[src/rtl/timekeeper_pkg.sv]
// Shared widths, limits and channel state encoding for the multi-alarm timekeeper.
package timekeeper_pkg;
    localparam int SEC_W      = 6;
    localparam int MIN_W      = 6;
    localparam int HRS_W      = 5;
    localparam int CNT_W      = 4;
    localparam int SEC_MAX    = 59;
    localparam int MIN_MAX    = 59;
    localparam int HRS_MAX_24 = 23;
    localparam int HRS_MAX_12 = 11;

    typedef enum logic [1:0] {IDLE, ARMED, RINGING, SNOOZED} ch_state_t;

    typedef struct packed {
        logic min_adj;
        logic hrs_adj;
        logic toggle;
    } al_cmd_t;

    function automatic logic [HRS_W-1:0] hrs_inc(input logic [HRS_W-1:0] h,
                                                 input logic [HRS_W-1:0] hmax);
        return (h >= hmax) ? '0 : h + 1'b1;
    endfunction
endpackage

[src/rtl/multi_alarm_timekeeper_if.sv]
// Control pulses in, time/alarm status out; clk and reset stay outside.
interface multi_alarm_timekeeper_if #(parameter int NUM_ALARMS = 2);
    import timekeeper_pkg::*;

    logic                        sec_tick;
    logic                        buzz_tick;
    logic                        sec_adj;
    logic                        min_adj;
    logic                        hrs_adj;
    logic [1:0]                  al_sel;
    logic                        al_min_adj;
    logic                        al_hrs_adj;
    logic                        al_toggle;
    logic                        snooze;
    logic                        dismiss;
    logic [SEC_W-1:0]            seconds;
    logic [MIN_W-1:0]            minutes;
    logic [HRS_W-1:0]            hours;
    logic [MIN_W*NUM_ALARMS-1:0] al_minutes;
    logic [HRS_W*NUM_ALARMS-1:0] al_hours;
    logic [NUM_ALARMS-1:0]       al_armed;
    logic [NUM_ALARMS-1:0]       al_ringing;
    logic                        buzzer_out;

    modport master (
        output sec_tick, buzz_tick, sec_adj, min_adj, hrs_adj, al_sel,
               al_min_adj, al_hrs_adj, al_toggle, snooze, dismiss,
        input  seconds, minutes, hours, al_minutes, al_hours,
               al_armed, al_ringing, buzzer_out
    );

    modport slave (
        input  sec_tick, buzz_tick, sec_adj, min_adj, hrs_adj, al_sel,
               al_min_adj, al_hrs_adj, al_toggle, snooze, dismiss,
        output seconds, minutes, hours, al_minutes, al_hours,
               al_armed, al_ringing, buzzer_out
    );
endinterface

[src/rtl/alarm_channel.sv]
// One alarm channel: stored alarm time, ring/snooze counters and state machine.
module alarm_channel
    import timekeeper_pkg::*;
#(
    parameter int MODE_24H         = 0,
    parameter int AL_MIN_STEP      = 10,
    parameter int SNOOZE_MIN       = 5,
    parameter int RING_TIMEOUT_MIN = 10
) (
    input  logic             clk,
    input  logic             reset_n,
    input  al_cmd_t          cmd,
    input  logic             snooze,
    input  logic             dismiss,
    input  logic             min_event,
    input  logic [MIN_W-1:0] cur_min,
    input  logic [HRS_W-1:0] cur_hrs,
    output logic [MIN_W-1:0] al_min,
    output logic [HRS_W-1:0] al_hrs,
    output logic             armed,
    output logic             ringing
);
    localparam logic [HRS_W-1:0] HRS_MAX   = (MODE_24H != 0) ? HRS_W'(HRS_MAX_24) : HRS_W'(HRS_MAX_12);
    localparam logic [MIN_W:0]   STEP      = (MIN_W+1)'(AL_MIN_STEP);
    localparam logic [MIN_W:0]   MIN_LIM   = (MIN_W+1)'(MIN_MAX);
    localparam logic [MIN_W:0]   MIN_WRAP  = (MIN_W+1)'(MIN_MAX + 1);
    localparam logic [CNT_W-1:0] RING_LOAD = CNT_W'(RING_TIMEOUT_MIN);
    localparam logic [CNT_W-1:0] SNZ_LOAD  = CNT_W'(SNOOZE_MIN);
    localparam logic [CNT_W-1:0] CNT_ONE   = CNT_W'(1);

    ch_state_t        state_q, state_d;
    logic [CNT_W-1:0] ring_q, ring_d, snz_q, snz_d;
    logic [MIN_W-1:0] amin_q, amin_d;
    logic [HRS_W-1:0] ahrs_q, ahrs_d;
    logic [MIN_W:0]   min_sum, min_wrap;
    logic             hit;

    always_ff @(posedge clk) begin
        if (!reset_n) begin
            state_q <= IDLE;
            ring_q  <= '0;
            snz_q   <= '0;
            amin_q  <= '0;
            ahrs_q  <= '0;
        end else begin
            state_q <= state_d;
            ring_q  <= ring_d;
            snz_q   <= snz_d;
            amin_q  <= amin_d;
            ahrs_q  <= ahrs_d;
        end
    end

    // Alarm time edits are independent of the state machine.
    always_comb begin
        min_sum  = {1'b0, amin_q} + STEP;
        min_wrap = min_sum - MIN_WRAP;
        amin_d   = amin_q;
        ahrs_d   = ahrs_q;
        if (cmd.min_adj) begin
            if (min_sum > MIN_LIM) begin
                amin_d = min_wrap[MIN_W-1:0];
                ahrs_d = hrs_inc(ahrs_q, HRS_MAX);
            end else begin
                amin_d = min_sum[MIN_W-1:0];
            end
        end
        if (cmd.hrs_adj) ahrs_d = hrs_inc(ahrs_d, HRS_MAX);
    end

    // Match against the time the clock is moving to on this edge.
    always_comb begin
        hit     = min_event && (cur_min == amin_q) && (cur_hrs == ahrs_q);
        state_d = state_q;
        ring_d  = ring_q;
        snz_d   = snz_q;
        if (cmd.toggle) begin
            state_d = (state_q == IDLE) ? ARMED : IDLE;
        end else if (dismiss && (state_q == RINGING || state_q == SNOOZED)) begin
            state_d = ARMED;
        end else if (snooze && state_q == RINGING) begin
            state_d = SNOOZED;
            snz_d   = SNZ_LOAD;
        end else if (min_event) begin
            case (state_q)
                ARMED: if (hit) begin
                    state_d = RINGING;
                    ring_d  = RING_LOAD;
                end
                RINGING: begin
                    if (ring_q <= CNT_ONE) begin
                        state_d = ARMED;
                        ring_d  = '0;
                    end else begin
                        ring_d = ring_q - 1'b1;
                    end
                end
                SNOOZED: begin
                    if (snz_q <= CNT_ONE) begin
                        state_d = RINGING;
                        snz_d   = '0;
                        ring_d  = RING_LOAD;
                    end else begin
                        snz_d = snz_q - 1'b1;
                    end
                end
                default: ;
            endcase
        end
    end

    always_comb begin
        armed   = (state_q != IDLE);
        ringing = (state_q == RINGING);
        al_min  = amin_q;
        al_hrs  = ahrs_q;
    end
endmodule

[src/rtl/multi_alarm_timekeeper.sv]
// Time-of-day counter with adjust inputs, NUM_ALARMS alarm channels and a gated buzzer.
module multi_alarm_timekeeper
    import timekeeper_pkg::*;
#(
    parameter int NUM_ALARMS       = 2,
    parameter int MODE_24H         = 0,
    parameter int AL_MIN_STEP      = 10,
    parameter int SNOOZE_MIN       = 5,
    parameter int RING_TIMEOUT_MIN = 10
) (
    input logic                     clk,
    input logic                     reset_n,
    multi_alarm_timekeeper_if.slave bus
);
    localparam logic [HRS_W-1:0] HRS_MAX   = (MODE_24H != 0) ? HRS_W'(HRS_MAX_24) : HRS_W'(HRS_MAX_12);
    localparam logic [SEC_W-1:0] SEC_MAX_V = SEC_W'(SEC_MAX);
    localparam logic [MIN_W-1:0] MIN_MAX_V = MIN_W'(MIN_MAX);

    logic [SEC_W-1:0] sec_q, sec_d;
    logic [MIN_W-1:0] min_q, min_d;
    logic [HRS_W-1:0] hrs_q, hrs_d;
    logic             pend_q, pend_d;
    logic             tone_q, buzz_q;
    logic             adj_any, do_tick, min_event;

    logic [NUM_ALARMS-1:0][MIN_W-1:0] ch_min;
    logic [NUM_ALARMS-1:0][HRS_W-1:0] ch_hrs;
    logic [NUM_ALARMS-1:0]            ch_armed, ch_ring;

    // An adjust pulse defers any tick; a tick arriving alongside a pending one
    // keeps the pending bit set so neither is dropped.
    always_comb begin
        adj_any   = bus.sec_adj | bus.min_adj | bus.hrs_adj;
        do_tick   = ~adj_any & (bus.sec_tick | pend_q);
        pend_d    = adj_any ? (pend_q | bus.sec_tick) : (pend_q & bus.sec_tick);
        sec_d     = sec_q;
        min_d     = min_q;
        hrs_d     = hrs_q;
        min_event = 1'b0;
        if (do_tick) begin
            if (sec_q >= SEC_MAX_V) begin
                sec_d     = '0;
                min_event = 1'b1;
                if (min_q >= MIN_MAX_V) begin
                    min_d = '0;
                    hrs_d = hrs_inc(hrs_q, HRS_MAX);
                end else begin
                    min_d = min_q + 1'b1;
                end
            end else begin
                sec_d = sec_q + 1'b1;
            end
        end else begin
            if (bus.sec_adj) sec_d = '0;
            if (bus.min_adj) min_d = (min_q >= MIN_MAX_V) ? '0 : min_q + 1'b1;
            if (bus.hrs_adj) hrs_d = hrs_inc(hrs_q, HRS_MAX);
        end
    end

    always_ff @(posedge clk) begin
        if (!reset_n) begin
            sec_q  <= '0;
            min_q  <= '0;
            hrs_q  <= '0;
            pend_q <= 1'b0;
            tone_q <= 1'b0;
            buzz_q <= 1'b0;
        end else begin
            sec_q  <= sec_d;
            min_q  <= min_d;
            hrs_q  <= hrs_d;
            pend_q <= pend_d;
            if (bus.buzz_tick) tone_q <= ~tone_q;
            buzz_q <= tone_q & (|ch_ring) & ~sec_q[0];
        end
    end

    for (genvar i = 0; i < NUM_ALARMS; i++) begin : g_ch
        al_cmd_t cmd;
        logic    sel;
        assign sel         = (bus.al_sel == 2'(i));
        assign cmd.min_adj = bus.al_min_adj & sel;
        assign cmd.hrs_adj = bus.al_hrs_adj & sel;
        assign cmd.toggle  = bus.al_toggle & sel;

        alarm_channel #(
            .MODE_24H        (MODE_24H),
            .AL_MIN_STEP     (AL_MIN_STEP),
            .SNOOZE_MIN      (SNOOZE_MIN),
            .RING_TIMEOUT_MIN(RING_TIMEOUT_MIN)
        ) u_ch (
            .clk      (clk),
            .reset_n  (reset_n),
            .cmd      (cmd),
            .snooze   (bus.snooze),
            .dismiss  (bus.dismiss),
            .min_event(min_event),
            .cur_min  (min_d),
            .cur_hrs  (hrs_d),
            .al_min   (ch_min[i]),
            .al_hrs   (ch_hrs[i]),
            .armed    (ch_armed[i]),
            .ringing  (ch_ring[i])
        );
    end

    assign bus.seconds    = sec_q;
    assign bus.minutes    = min_q;
    assign bus.hours      = hrs_q;
    assign bus.al_minutes = ch_min;
    assign bus.al_hours   = ch_hrs;
    assign bus.al_armed   = ch_armed;
    assign bus.al_ringing = ch_ring;
    assign bus.buzzer_out = buzz_q;
endmodule

[src/flat_wrapper.sv]
// flat-port wrapper written by rule: the top's interface ports become plain ports
module multi_alarm_timekeeper_flat import timekeeper_pkg::*;
#(
    parameter int NUM_ALARMS       = 2,
    parameter int MODE_24H         = 0,
    parameter int AL_MIN_STEP      = 10,
    parameter int SNOOZE_MIN       = 5,
    parameter int RING_TIMEOUT_MIN = 10
)
  (clk, reset_n, bus_sec_tick, bus_buzz_tick, bus_sec_adj, bus_min_adj, bus_hrs_adj, bus_al_sel, bus_al_min_adj, bus_al_hrs_adj, bus_al_toggle, bus_snooze, bus_dismiss, bus_seconds, bus_minutes, bus_hours, bus_al_minutes, bus_al_hours, bus_al_armed, bus_al_ringing, bus_buzzer_out);
  multi_alarm_timekeeper_if #(.NUM_ALARMS(NUM_ALARMS)) bus_i ();
  input logic clk;
  input logic reset_n;
  input wire logic [$bits(bus_i.sec_tick)-1:0] bus_sec_tick;
  input wire logic [$bits(bus_i.buzz_tick)-1:0] bus_buzz_tick;
  input wire logic [$bits(bus_i.sec_adj)-1:0] bus_sec_adj;
  input wire logic [$bits(bus_i.min_adj)-1:0] bus_min_adj;
  input wire logic [$bits(bus_i.hrs_adj)-1:0] bus_hrs_adj;
  input wire logic [$bits(bus_i.al_sel)-1:0] bus_al_sel;
  input wire logic [$bits(bus_i.al_min_adj)-1:0] bus_al_min_adj;
  input wire logic [$bits(bus_i.al_hrs_adj)-1:0] bus_al_hrs_adj;
  input wire logic [$bits(bus_i.al_toggle)-1:0] bus_al_toggle;
  input wire logic [$bits(bus_i.snooze)-1:0] bus_snooze;
  input wire logic [$bits(bus_i.dismiss)-1:0] bus_dismiss;
  output wire logic [$bits(bus_i.seconds)-1:0] bus_seconds;
  output wire logic [$bits(bus_i.minutes)-1:0] bus_minutes;
  output wire logic [$bits(bus_i.hours)-1:0] bus_hours;
  output wire logic [$bits(bus_i.al_minutes)-1:0] bus_al_minutes;
  output wire logic [$bits(bus_i.al_hours)-1:0] bus_al_hours;
  output wire logic [$bits(bus_i.al_armed)-1:0] bus_al_armed;
  output wire logic [$bits(bus_i.al_ringing)-1:0] bus_al_ringing;
  output wire logic [$bits(bus_i.buzzer_out)-1:0] bus_buzzer_out;
  assign bus_i.sec_tick = bus_sec_tick;
  assign bus_i.buzz_tick = bus_buzz_tick;
  assign bus_i.sec_adj = bus_sec_adj;
  assign bus_i.min_adj = bus_min_adj;
  assign bus_i.hrs_adj = bus_hrs_adj;
  assign bus_i.al_sel = bus_al_sel;
  assign bus_i.al_min_adj = bus_al_min_adj;
  assign bus_i.al_hrs_adj = bus_al_hrs_adj;
  assign bus_i.al_toggle = bus_al_toggle;
  assign bus_i.snooze = bus_snooze;
  assign bus_i.dismiss = bus_dismiss;
  assign bus_seconds = bus_i.seconds;
  assign bus_minutes = bus_i.minutes;
  assign bus_hours = bus_i.hours;
  assign bus_al_minutes = bus_i.al_minutes;
  assign bus_al_hours = bus_i.al_hours;
  assign bus_al_armed = bus_i.al_armed;
  assign bus_al_ringing = bus_i.al_ringing;
  assign bus_buzzer_out = bus_i.buzzer_out;
  multi_alarm_timekeeper #(.NUM_ALARMS(NUM_ALARMS), .MODE_24H(MODE_24H), .AL_MIN_STEP(AL_MIN_STEP), .SNOOZE_MIN(SNOOZE_MIN), .RING_TIMEOUT_MIN(RING_TIMEOUT_MIN)) u_core (.clk(clk), .reset_n(reset_n), .bus(bus_i));
endmodule
[config.mk]
export PLATFORM = ihp-sg13g2
export DESIGN_NAME = multi_alarm_timekeeper_flat
export DESIGN_NICKNAME = d
export VERILOG_FILES = /design/src/rtl/timekeeper_pkg.sv /design/src/rtl/multi_alarm_timekeeper_if.sv /design/src/rtl/alarm_channel.sv /design/src/rtl/multi_alarm_timekeeper.sv /design/src/flat_wrapper.sv
export SDC_FILE = /design/constraint.sdc
export NUM_CORES = 1
export LEC_CHECK = 0
export BUFFER_PORTS_ARGS = -buffer_cell sg13g2_buf_2
export CAP_MARGIN = 20
export CORE_MARGIN = 17
export CORE_UTILIZATION = 60
export CTS_CLUSTER_SIZE = 6
export DETAILED_ROUTE_END_ITERATION = 10
export GPL_TIMING_DRIVEN = 0
export PLACE_DENSITY = 0.82
export SLEW_MARGIN = 20
export SYNTH_ARGS = -nofsm -noshare
export SYNTH_HDL_FRONTEND = slang
export SYNTH_SLANG_ARGS = --single-unit
[constraint.sdc]
create_clock -name clk -period 2.2 [get_ports clk]
set_input_delay 0.11 -clock clk [delete_from_list [all_inputs] [get_ports clk]]
set_output_delay 0.11 -clock clk [all_outputs]
set_load 0.03 [all_outputs]
==> results of run 1 <==
==> through the flow <==
stage,TNS (ps),power (uW)
5_1_grt,0,2790
3_5_place_dp,-5.84,1790
3_3_place_gp,0,1780
2_1_floorplan,0,1720
4_1_cts,0,2700
6_report,0,2690
==> power groups by stage <==
stage	Sequential (uW)	Combinational [uW]	Clock [uW]
after global routing	1510	308	970
after CTS	1510	273	914
after global placement	1530	252	0
final	1510	279	898
after floorplan	1540	175	0
after detailed placement	1530	266	0
==> layer usage <==
metal	vias up	global-route usage (%)
Metal3	310	16.2
Metal1	2555	-
Metal5	-	0
Metal2	2253	28.8
Metal4	12	1.07
==> repair_timing <==
item / CTS / global route
hold buffers: 4 / 0
setup buffers: 1 / 6
endpoints found under the hold margin: 5 / 0
gates resized for setup: 0 / 4
cloned: 0 / 0
endpoints found under the setup margin: 2 / 13
pin swaps: 1 / 8
==> registers in the layout (all words and copies together) (netlist names) <==
signal,cells
u_core.bus.buzzer_out,1
u_core.bus.seconds,6
u_core.g_ch.u_ch.al_hrs,10
u_core.g_ch.u_ch.snz_q,8
u_core.bus.minutes,6
u_core.g_ch.u_ch.state_q,4
u_core.g_ch.u_ch.al_min,10
u_core.bus.hours,5
u_core.tone_q,1
u_core.pend_q,1
u_core.g_ch.u_ch.ring_q,8
==> cells in the final DEF, fill, tap and decap left out, types with 6 or more instances in the layout <==
master,n
xor2_1,7
buf_1,68
nor2_1,65
or2_1,12
xnor2_1,21
dfrbpq_1,60
a21oi_1,66
or3_1,6
inv_1,36
nor2b_1,10
nand3_1,29
nand4_1,16
nand2b_1,15
buf_8,21
buf_4,10
tiehi,60
a22oi_1,24
nor3_1,31
a221oi_1,9
nand2_1,49
o21ai_1,53
a21o_1,15
and2_1,17
buf_2,61
nor4_1,8
==> worst min-delay path, stage by stage <==
cell,delay [ps]
buf_1,80
a21oi_1,70
a22oi_1,80
nor2_1,40
==> cell type report <==
class                   count  area [um^2]  share of cell area (%)
multi-input cells         489         4840                    47.3
flip-flops and latches     60         2940                    28.8
repair buffers             88          773                    7.56
plain buffers              60          633                    6.20
tie cells                  62          450                    4.40
clock buffers              17          392                    3.84
inverters                  32          174                    1.70
clock inverters             4         21.8                   0.213
==> cell families after synthesis <==
group,synth area share [%]
AOI/OAI and AO/OA,19.9
muxes,1.50
other,0.169
and+or+nand+nor,30.1
xor gates and xnor gates,4.74
DFF,34.2
buffers and inverters,9.41
==> synthesized netlist by cell type, types with 6 or more instances <==
| master | count | area (um^2) |
|---|---|---|
| or3_1 | 6 | 76.2 |
| nand3_1 | 29 | 263 |
| nand4_1 | 16 | 174 |
| a21o_1 | 15 | 191 |
| xnor2_1 | 21 | 305 |
| nand2_1 | 49 | 356 |
| nor2b_1 | 10 | 90.7 |
| buf_2 | 7 | 63.5 |
| inv_1 | 32 | 174 |
| nand2b_1 | 15 | 136 |
| or2_1 | 12 | 109 |
| a22oi_1 | 24 | 260 |
| nor3_1 | 31 | 281 |
| buf_4 | 9 | 131 |
| a21oi_1 | 66 | 599 |
| dfrbpq_1 | 60 | 2940 |
| and2_1 | 17 | 154 |
| buf_1 | 38 | 276 |
| o21ai_1 | 53 | 481 |
| nor2_1 | 65 | 472 |
| xor2_1 | 7 | 102 |
| a221oi_1 | 9 | 131 |
| nor4_1 | 9 | 98.0 |
| mux2_1 | 6 | 109 |
==> path summary, 6_finish.rpt <==
kind,from,to,slack [ps],depth (start not counted)
worst max-delay path,u_core.bus.seconds[0],u_core.g_ch[1].u_ch.state_q[0],140,12
worst min-delay path,bus_snooze,u_core.g_ch[0].u_ch.snz_q[1],70,4
worst max register to register,u_core.bus.seconds[0],u_core.g_ch[1].u_ch.state_q[0],140,12
worst min register to register,u_core.tone_q,u_core.bus.buzzer_out,280,2
==> impl_metrics.env, run 1 <==
export IMPL_status="finished, violations left"
export IMPL_violations="fanout limit"
export IMPL_grt_pass1_vias=4974
export IMPL_grt_max_degree=17
export IMPL_maxSlewViolCount=0
export IMPL_final_util_pct=73.3
export IMPL_place_ws_ps=-5.84
export IMPL_p_leak_uw=0.289
export IMPL_setup_viol=0
export IMPL_num_antenna_cells=0
export IMPL_placed_area_mm2=0.00967
export IMPL_worstMarginPinSlew_ps=368
export IMPL_cp_common_cell="buf_2"
export IMPL_combinationalPowerShare_pct=10.4
export IMPL_cpLargestDelayFamily="simple AND/OR/NAND/NOR gates"
export IMPL_clkLatencyLatePin_ps=340
export IMPL_hold_slack_ps=69.9
export IMPL_pwr_share_seq_pct=56.3
export IMPL_drt_metal2_wl_um=9420
export IMPL_drv_fanout=1
export IMPL_cts_buffers=17
export IMPL_fillers=672
export IMPL_clock_fmax_mhz=485
export IMPL_swShare_pct=19.6
export IMPL_clkPwrFrac_pct=33.4
export IMPL_vdd_ir_drop_max_v=0.0110
export IMPL_power_net_switching_uw=528
export IMPL_syn_area_per_cell_um2=13.3
export IMPL_hold_viol=0
export IMPL_layout_min_cycle_time_ps=2060
export IMPL_core_mm2=0.0139
export IMPL_critical_path_arrival_ps=2280
export IMPL_drt_total_wl_um=18800
export IMPL_root_buffer="buf_4"
export IMPL_antenna_left=0
export IMPL_viasPerCell=6.32
export IMPL_crit_path_max_fanout=8
export IMPL_vias=5130
export IMPL_final_area_mm2=0.0102
export IMPL_fp_dieArea_mm2=0.0236
export IMPL_finalNonFillerCells=812
export IMPL_cp_cell_sequence="buf_8, buf_2, a21o_1, nand4_1, buf_2, buf_1, a21oi_1, mux2_2, xor2_1, nor4_2, nand3_1, and4_1"
export IMPL_die_x_um=154
export IMPL_synth_seq_area_share_pct=34.2
export IMPL_worstSetupStartpointType="flip-flop"
export IMPL_grt_pass1_wl_um=30500
export IMPL_drive_above_1_share_pct=13.3
export IMPL_cts_max_level=4
export IMPL_min_path_type="input pin to flip-flop"
export IMPL_cts_tree="done"
export IMPL_gp_congestion=0.527
export IMPL_dieHeight_um=154
export IMPL_cpPeakStageDelay_ps=240
export IMPL_syn_to_final_growth_pct=19.0
export IMPL_drc=0
export IMPL_postSynthCellCount=643
export IMPL_maxCapViolCount=0
export IMPL_wl_per_cell_um=23.2
export IMPL_synth_cell_type_count=39
export IMPL_yosys_warnings=1
export IMPL_portBuffers=52
export IMPL_clkTransAtPathRegs_ps=30
export IMPL_top_layer="Metal5"
export IMPL_p_per_area_mw_per_mm2=263
export IMPL_dp_hpwl_um=14300
export IMPL_skew_ps=7.41
export IMPL_final_nets=824
export IMPL_intPower_uw=2160
export IMPL_cts_max_path_buffers=2
export IMPL_start_util_pct=61.5
export IMPL_antenna_found_initial=0
export IMPL_ys_ff_latch=60
export IMPL_grt_ovfl_total=0
export IMPL_synth_ff_type="dfrbpq_1"
export IMPL_cts_sinks=60
export IMPL_relSlewSlack_pct=85.3
export IMPL_track_usage_pct=11.1
export IMPL_syn_cell_area_mm2=0.00858
export IMPL_fin_crit_sh_pct=93.8
export IMPL_cp_buffers_inverters=4
export IMPL_first_pass_iters=5
export IMPL_dp_cells=780
export IMPL_rsz0062_at_grt="no"
export IMPL_fin_ws_ps=136
export IMPL_crit_path_end_kind="flip-flop"
export IMPL_drt_iter0_drc=423
export IMPL_crit_slowest_cell="mux2_2"
export IMPL_critical_path_class="flip-flop to flip-flop"
export IMPL_n_tap_cell=0
export IMPL_metal4_length_um=1670
export IMPL_io_pins=58
export IMPL_worstPathRequired_ps=2420
export IMPL_route_metal3_wl_um=7630
export IMPL_core_rowCount=31
(Power assumes the default switching activity.)
==> run 2: changes to the inputs <==
- RECOVER_POWER: not set -> 100
==> impl_metrics.env, run 2 (synthesized netlist as in run 1, its figures left out) <==
export IMPL_hold_viol=0
export IMPL_core_rowCount=31
export IMPL_crit_path_max_fanout=8
export IMPL_clkTransAtPathRegs_ps=30
export IMPL_relSlewSlack_pct=85.1
export IMPL_worstMarginPinSlew_ps=374
export IMPL_final_common_cell="buf_1"
export IMPL_drc=0
export IMPL_drt_total_wl_um=18800
export IMPL_critical_path_arrival_ps=2290
export IMPL_cts_buffers=17
export IMPL_p_leak_uw=0.290
export IMPL_route_metal3_wl_um=7750
export IMPL_r2r_setup_slack_ps=130
export IMPL_vdd_ir_drop_max_v=0.0110
export IMPL_placed_area_mm2=0.00967
export IMPL_layout_area_seq_mm2=0.00294
export IMPL_fin_crit_sh_pct=94.0
export IMPL_antenna_left=0
export IMPL_drive_above_1_share_pct=7.88
export IMPL_place_ws_ps=-5.84
export IMPL_portBuffers=52
export IMPL_status="finished, violations left"
export IMPL_clkLatencyLatePin_ps=340
export IMPL_rsz0062_at_grt="no"
export IMPL_root_buffer="buf_4"
export IMPL_track_usage_pct=11.1
export IMPL_cts_tree="done"
export IMPL_multi_input_area_mm2=0.00484
export IMPL_cts_max_level=4
export IMPL_grt_pass1_vias=4974
export IMPL_first_pass_iters=5
export IMPL_worstPathRequired_ps=2420
export IMPL_dp_cells=780
export IMPL_maxSlewViolCount=0
export IMPL_final_area_mm2=0.0101
export IMPL_n_tap_cell=0
export IMPL_maxCapViolCount=0
export IMPL_die_x_um=154
export IMPL_grt_max_degree=17
export IMPL_worstSetupStartpointType="flip-flop"
export IMPL_layout_min_cycle_time_ps=2070
export IMPL_grt_ovfl_total=0
export IMPL_critical_path_class="flip-flop to flip-flop"
export IMPL_start_util_pct=61.5
export IMPL_skew_ps=7.71
export IMPL_drt_iter0_drc=440
export IMPL_final_cell_mix="buf_1 (112), a21oi_1 (66), nor2_1 (65), dfrbpq_1 (60), tiehi (60)"
export IMPL_dp_hpwl_um=14300
export IMPL_final_setup_tns_ps=0
export IMPL_setup_viol=0
export IMPL_min_path_type="input pin to flip-flop"
export IMPL_syn_to_final_growth_pct=18.1
export IMPL_fillers=688
export IMPL_dieHeight_um=154
export IMPL_crit_path_end_kind="flip-flop"
export IMPL_num_antenna_cells=0
export IMPL_fp_dieArea_mm2=0.0236
export IMPL_viasPerCell=6.32
export IMPL_antenna_found_initial=0
export IMPL_drv_fanout=1
export IMPL_core_mm2=0.0139
export IMPL_cts_sinks=60
export IMPL_clock_fmax_mhz=484
export IMPL_grt_pass1_wl_um=30500
export IMPL_io_pins=58
export IMPL_violations="fanout limit"
export IMPL_fin_ws_ps=132
export IMPL_drt_metal2_wl_um=9380
export IMPL_finalNonFillerCells=812
export IMPL_p_per_area_mw_per_mm2=265
export IMPL_cts_max_path_buffers=2
export IMPL_final_nets=824
export IMPL_vias=5135
export IMPL_gp_congestion=0.527
export IMPL_p_total_uw=2690
export IMPL_metal4_length_um=1660
export IMPL_wl_per_cell_um=23.1
==> run 2: what timing repair did <==
| action | in CTS | in global routing |
|---|---|---|
| resized for setup | 0 | 4 |
| hold endpoints to repair | 5 | 0 |
| setup buffers | 1 | 6 |
| setup endpoints to repair | 2 | 13 |
| hold buffers | 4 | 0 |
| pin swaps | 1 | 8 |
| cloned | 0 | 0 |
==> run 2: layout make-up <==
cell class | instances | share of cell area, %
buffer | 60 | 6.16
clock buffer | 17 | 3.87
inverter | 32 | 1.72
tie | 62 | 4.44
sequential | 60 | 29.0
clock inverter | 4 | 0.215
timing repair buffer | 88 | 6.88
multi-input combinational | 489 | 47.7
==> run 2: critical path: stages (launching register included) <==
cell	delay, ps
dfrbpq_1	210
buf_8	90
buf_2	110
a21o_1	140
nand4_1	120
buf_2	110
buf_1	150
a21oi_1	140
mux2_2	240
xor2_1	120
nor4_2	230
nand3_1	150
and4_1	130
==> run 2: power breakdown <==
part / switching [uW] / internal [uW] / total [uW]
Clock: 344 / 553 / 897
Sequential: 10.1 / 1500 / 1510
Combinational: 175 / 101 / 276
Total: 529 / 2160 / 2690
==> run 2: stage by stage <==
stage	utilization, %	hold slack, ps
floorplan	-	216
CTS	72.8	51.8
global placement	68.0	265
global route	72.6	52.4
detailed placement	69.3	279
finish	72.6	72.0
==> run 2: path summary, 6_finish.rpt <==
path                              start                        endpoint  depth (start not counted)
setup / recovery  u_core.bus.seconds[0]  u_core.g_ch[1].u_ch.state_q[0]                         12
hold reg to reg           u_core.tone_q           u_core.bus.buzzer_out                          2
setup reg to reg  u_core.bus.seconds[0]  u_core.g_ch[1].u_ch.state_q[0]                         12
hold / removal               bus_snooze    u_core.g_ch[0].u_ch.snz_q[1]                          4
==> run 2: metal layers <==
| metal | share of wire (%) | vias to the layer above | GRT usage, % |
|---|---|---|---|
| Metal1 | - | 2558 | - |
| Metal2 | 50 | 2266 | 28.8 |
| Metal3 | 41 | 309 | 16.2 |
| Metal4 | 8.8 | 2 | 1.07 |
| Metal5 | 0.0053 | - | 0 |
==> run 3: changes to the inputs <==
- RECOVER_POWER: 100 -> 25
==> impl_metrics.env, run 3 (synthesized netlist as in run 1, its figures left out) <==
export IMPL_status="finished, violations left"
export IMPL_violations="fanout limit"
export IMPL_fillers=684
export IMPL_multi_input_area_mm2=0.00484
export IMPL_worstSetupStartpointType="flip-flop"
export IMPL_place_ws_ps=-5.84
export IMPL_maxSlewViolCount=0
export IMPL_wl_per_cell_um=23.1
export IMPL_vias=5120
export IMPL_skew_ps=4.35
export IMPL_dp_cells=780
export IMPL_core_mm2=0.0139
export IMPL_p_leak_uw=0.289
export IMPL_worstMarginPinSlew_ps=366
export IMPL_dieHeight_um=154
export IMPL_finalNonFillerCells=812
export IMPL_fp_dieArea_mm2=0.0236
export IMPL_viasPerCell=6.31
export IMPL_p_per_area_mw_per_mm2=264
export IMPL_setup_viol=0
export IMPL_relSlewSlack_pct=85.4
export IMPL_fin_crit_sh_pct=93.9
export IMPL_gp_congestion=0.527
export IMPL_grt_max_degree=17
export IMPL_grt_ovfl_total=0
export IMPL_track_usage_pct=11.1
export IMPL_cts_max_level=4
export IMPL_cts_max_path_buffers=2
export IMPL_root_buffer="buf_4"
export IMPL_drt_metal2_wl_um=9350
export IMPL_min_path_type="input pin to flip-flop"
export IMPL_metal4_length_um=1750
export IMPL_antenna_found_initial=0
export IMPL_final_cell_mix="buf_1 (93), a21oi_1 (66), nor2_1 (65), dfrbpq_1 (60), tiehi (60)"
export IMPL_core_rowCount=31
export IMPL_final_nets=824
export IMPL_cts_tree="done"
export IMPL_cts_sinks=60
export IMPL_fin_ws_ps=134
export IMPL_clkTransAtPathRegs_ps=30
export IMPL_drc=0
export IMPL_clkLatencyLatePin_ps=340
export IMPL_antenna_left=0
export IMPL_drt_total_wl_um=18800
export IMPL_crit_path_end_kind="flip-flop"
export IMPL_layout_min_cycle_time_ps=2070
export IMPL_route_metal3_wl_um=7580
export IMPL_portBuffers=52
export IMPL_rsz0062_at_grt="no"
export IMPL_crit_path_max_fanout=8
export IMPL_final_common_cell="buf_1"
export IMPL_hold_viol=0
export IMPL_first_pass_iters=4
export IMPL_num_antenna_cells=0
export IMPL_maxCapViolCount=0
export IMPL_drive_above_1_share_pct=10.2
export IMPL_dp_hpwl_um=14300
export IMPL_io_pins=58
export IMPL_die_x_um=154
export IMPL_syn_to_final_growth_pct=18.5
export IMPL_critical_path_class="flip-flop to flip-flop"
export IMPL_worstPathRequired_ps=2420
export IMPL_cts_buffers=17
export IMPL_hold_slack_ps=69.1
export IMPL_final_setup_tns_ps=0
export IMPL_p_total_uw=2690
export IMPL_start_util_pct=61.5
export IMPL_clock_fmax_mhz=484
export IMPL_vdd_ir_drop_max_v=0.0109
export IMPL_layout_area_seq_mm2=0.00294
export IMPL_drv_fanout=1
export IMPL_n_tap_cell=0
export IMPL_grt_pass1_vias=4974
export IMPL_grt_pass1_wl_um=30500
export IMPL_critical_path_arrival_ps=2280
export IMPL_drt_iter0_drc=442
run 3: changes by cell type in the layout (fill, tap and decap cells not counted):
cell   previous run  this run
buf_1           112        93
buf_2            18        36
buf_4             9        10
run 3: stage by stage:
| step | cell area [um^2] | util, % |
|---|---|---|
| 2_1_floorplan | 9020 | - |
| 3_3_place_gp | 9490 | 68.0 |
| 3_5_place_dp | 9670 | 69.3 |
| 4_1_cts | 10200 | 72.8 |
| 5_1_grt | 10200 | 72.9 |
| 6_report | 10200 | 72.9 |
run 3: what timing repair did:
item | CTS | global route
pin swaps | 1 | 8
resized for setup | 0 | 4
endpoints found under the hold margin | 5 | 0
setup endpoints to repair | 2 | 13
setup buffers | 1 | 6
hold buffers | 4 | 0
run 3: power breakdown:
group	internal [uW]	total (uW)	switching [uW]
Sequential	1500	1510	10.1
Combinational	103	277	173
Clock	553	899	346
run 3: layout make-up:
class / instances / area share [%]
sequential: 60 / 28.9
clock inverter: 4 / 0.214
multi-input combinational: 489 / 47.5
clock buffer: 17 / 3.85
inverter: 32 / 1.71
timing repair buffer: 88 / 7.15
buffer: 60 / 6.22
tie: 62 / 4.42
run 3: per-layer routing:
layer	vias up	global-route usage, %	part of all wire (%)
Metal1	2556	-	-
Metal2	2256	28.8	50
Metal3	295	16.2	40
Metal4	13	1.07	9.3
Metal5	-	0	0.46
run 3: final timing paths:
check,end,cells past startpoint,start,slack [ps]
worst max register to register,u_core.g_ch[1].u_ch.state_q[0],12,u_core.bus.seconds[0],130
worst max-delay path,u_core.g_ch[1].u_ch.state_q[0],12,u_core.bus.seconds[0],130
worst min register to register,u_core.bus.buzzer_out,2,u_core.tone_q,280
worst min-delay path,u_core.g_ch[0].u_ch.snz_q[1],4,bus_snooze,70
run 3: critical path: stages, from the launching register on:
cell	delay (ps)
dfrbpq_1	210
buf_8	90
buf_2	110
a21o_1	140
nand4_1	120
buf_2	110
buf_1	150
a21oi_1	140
mux2_2	240
xor2_1	120
nor4_2	230
nand3_1	150
and4_1	130
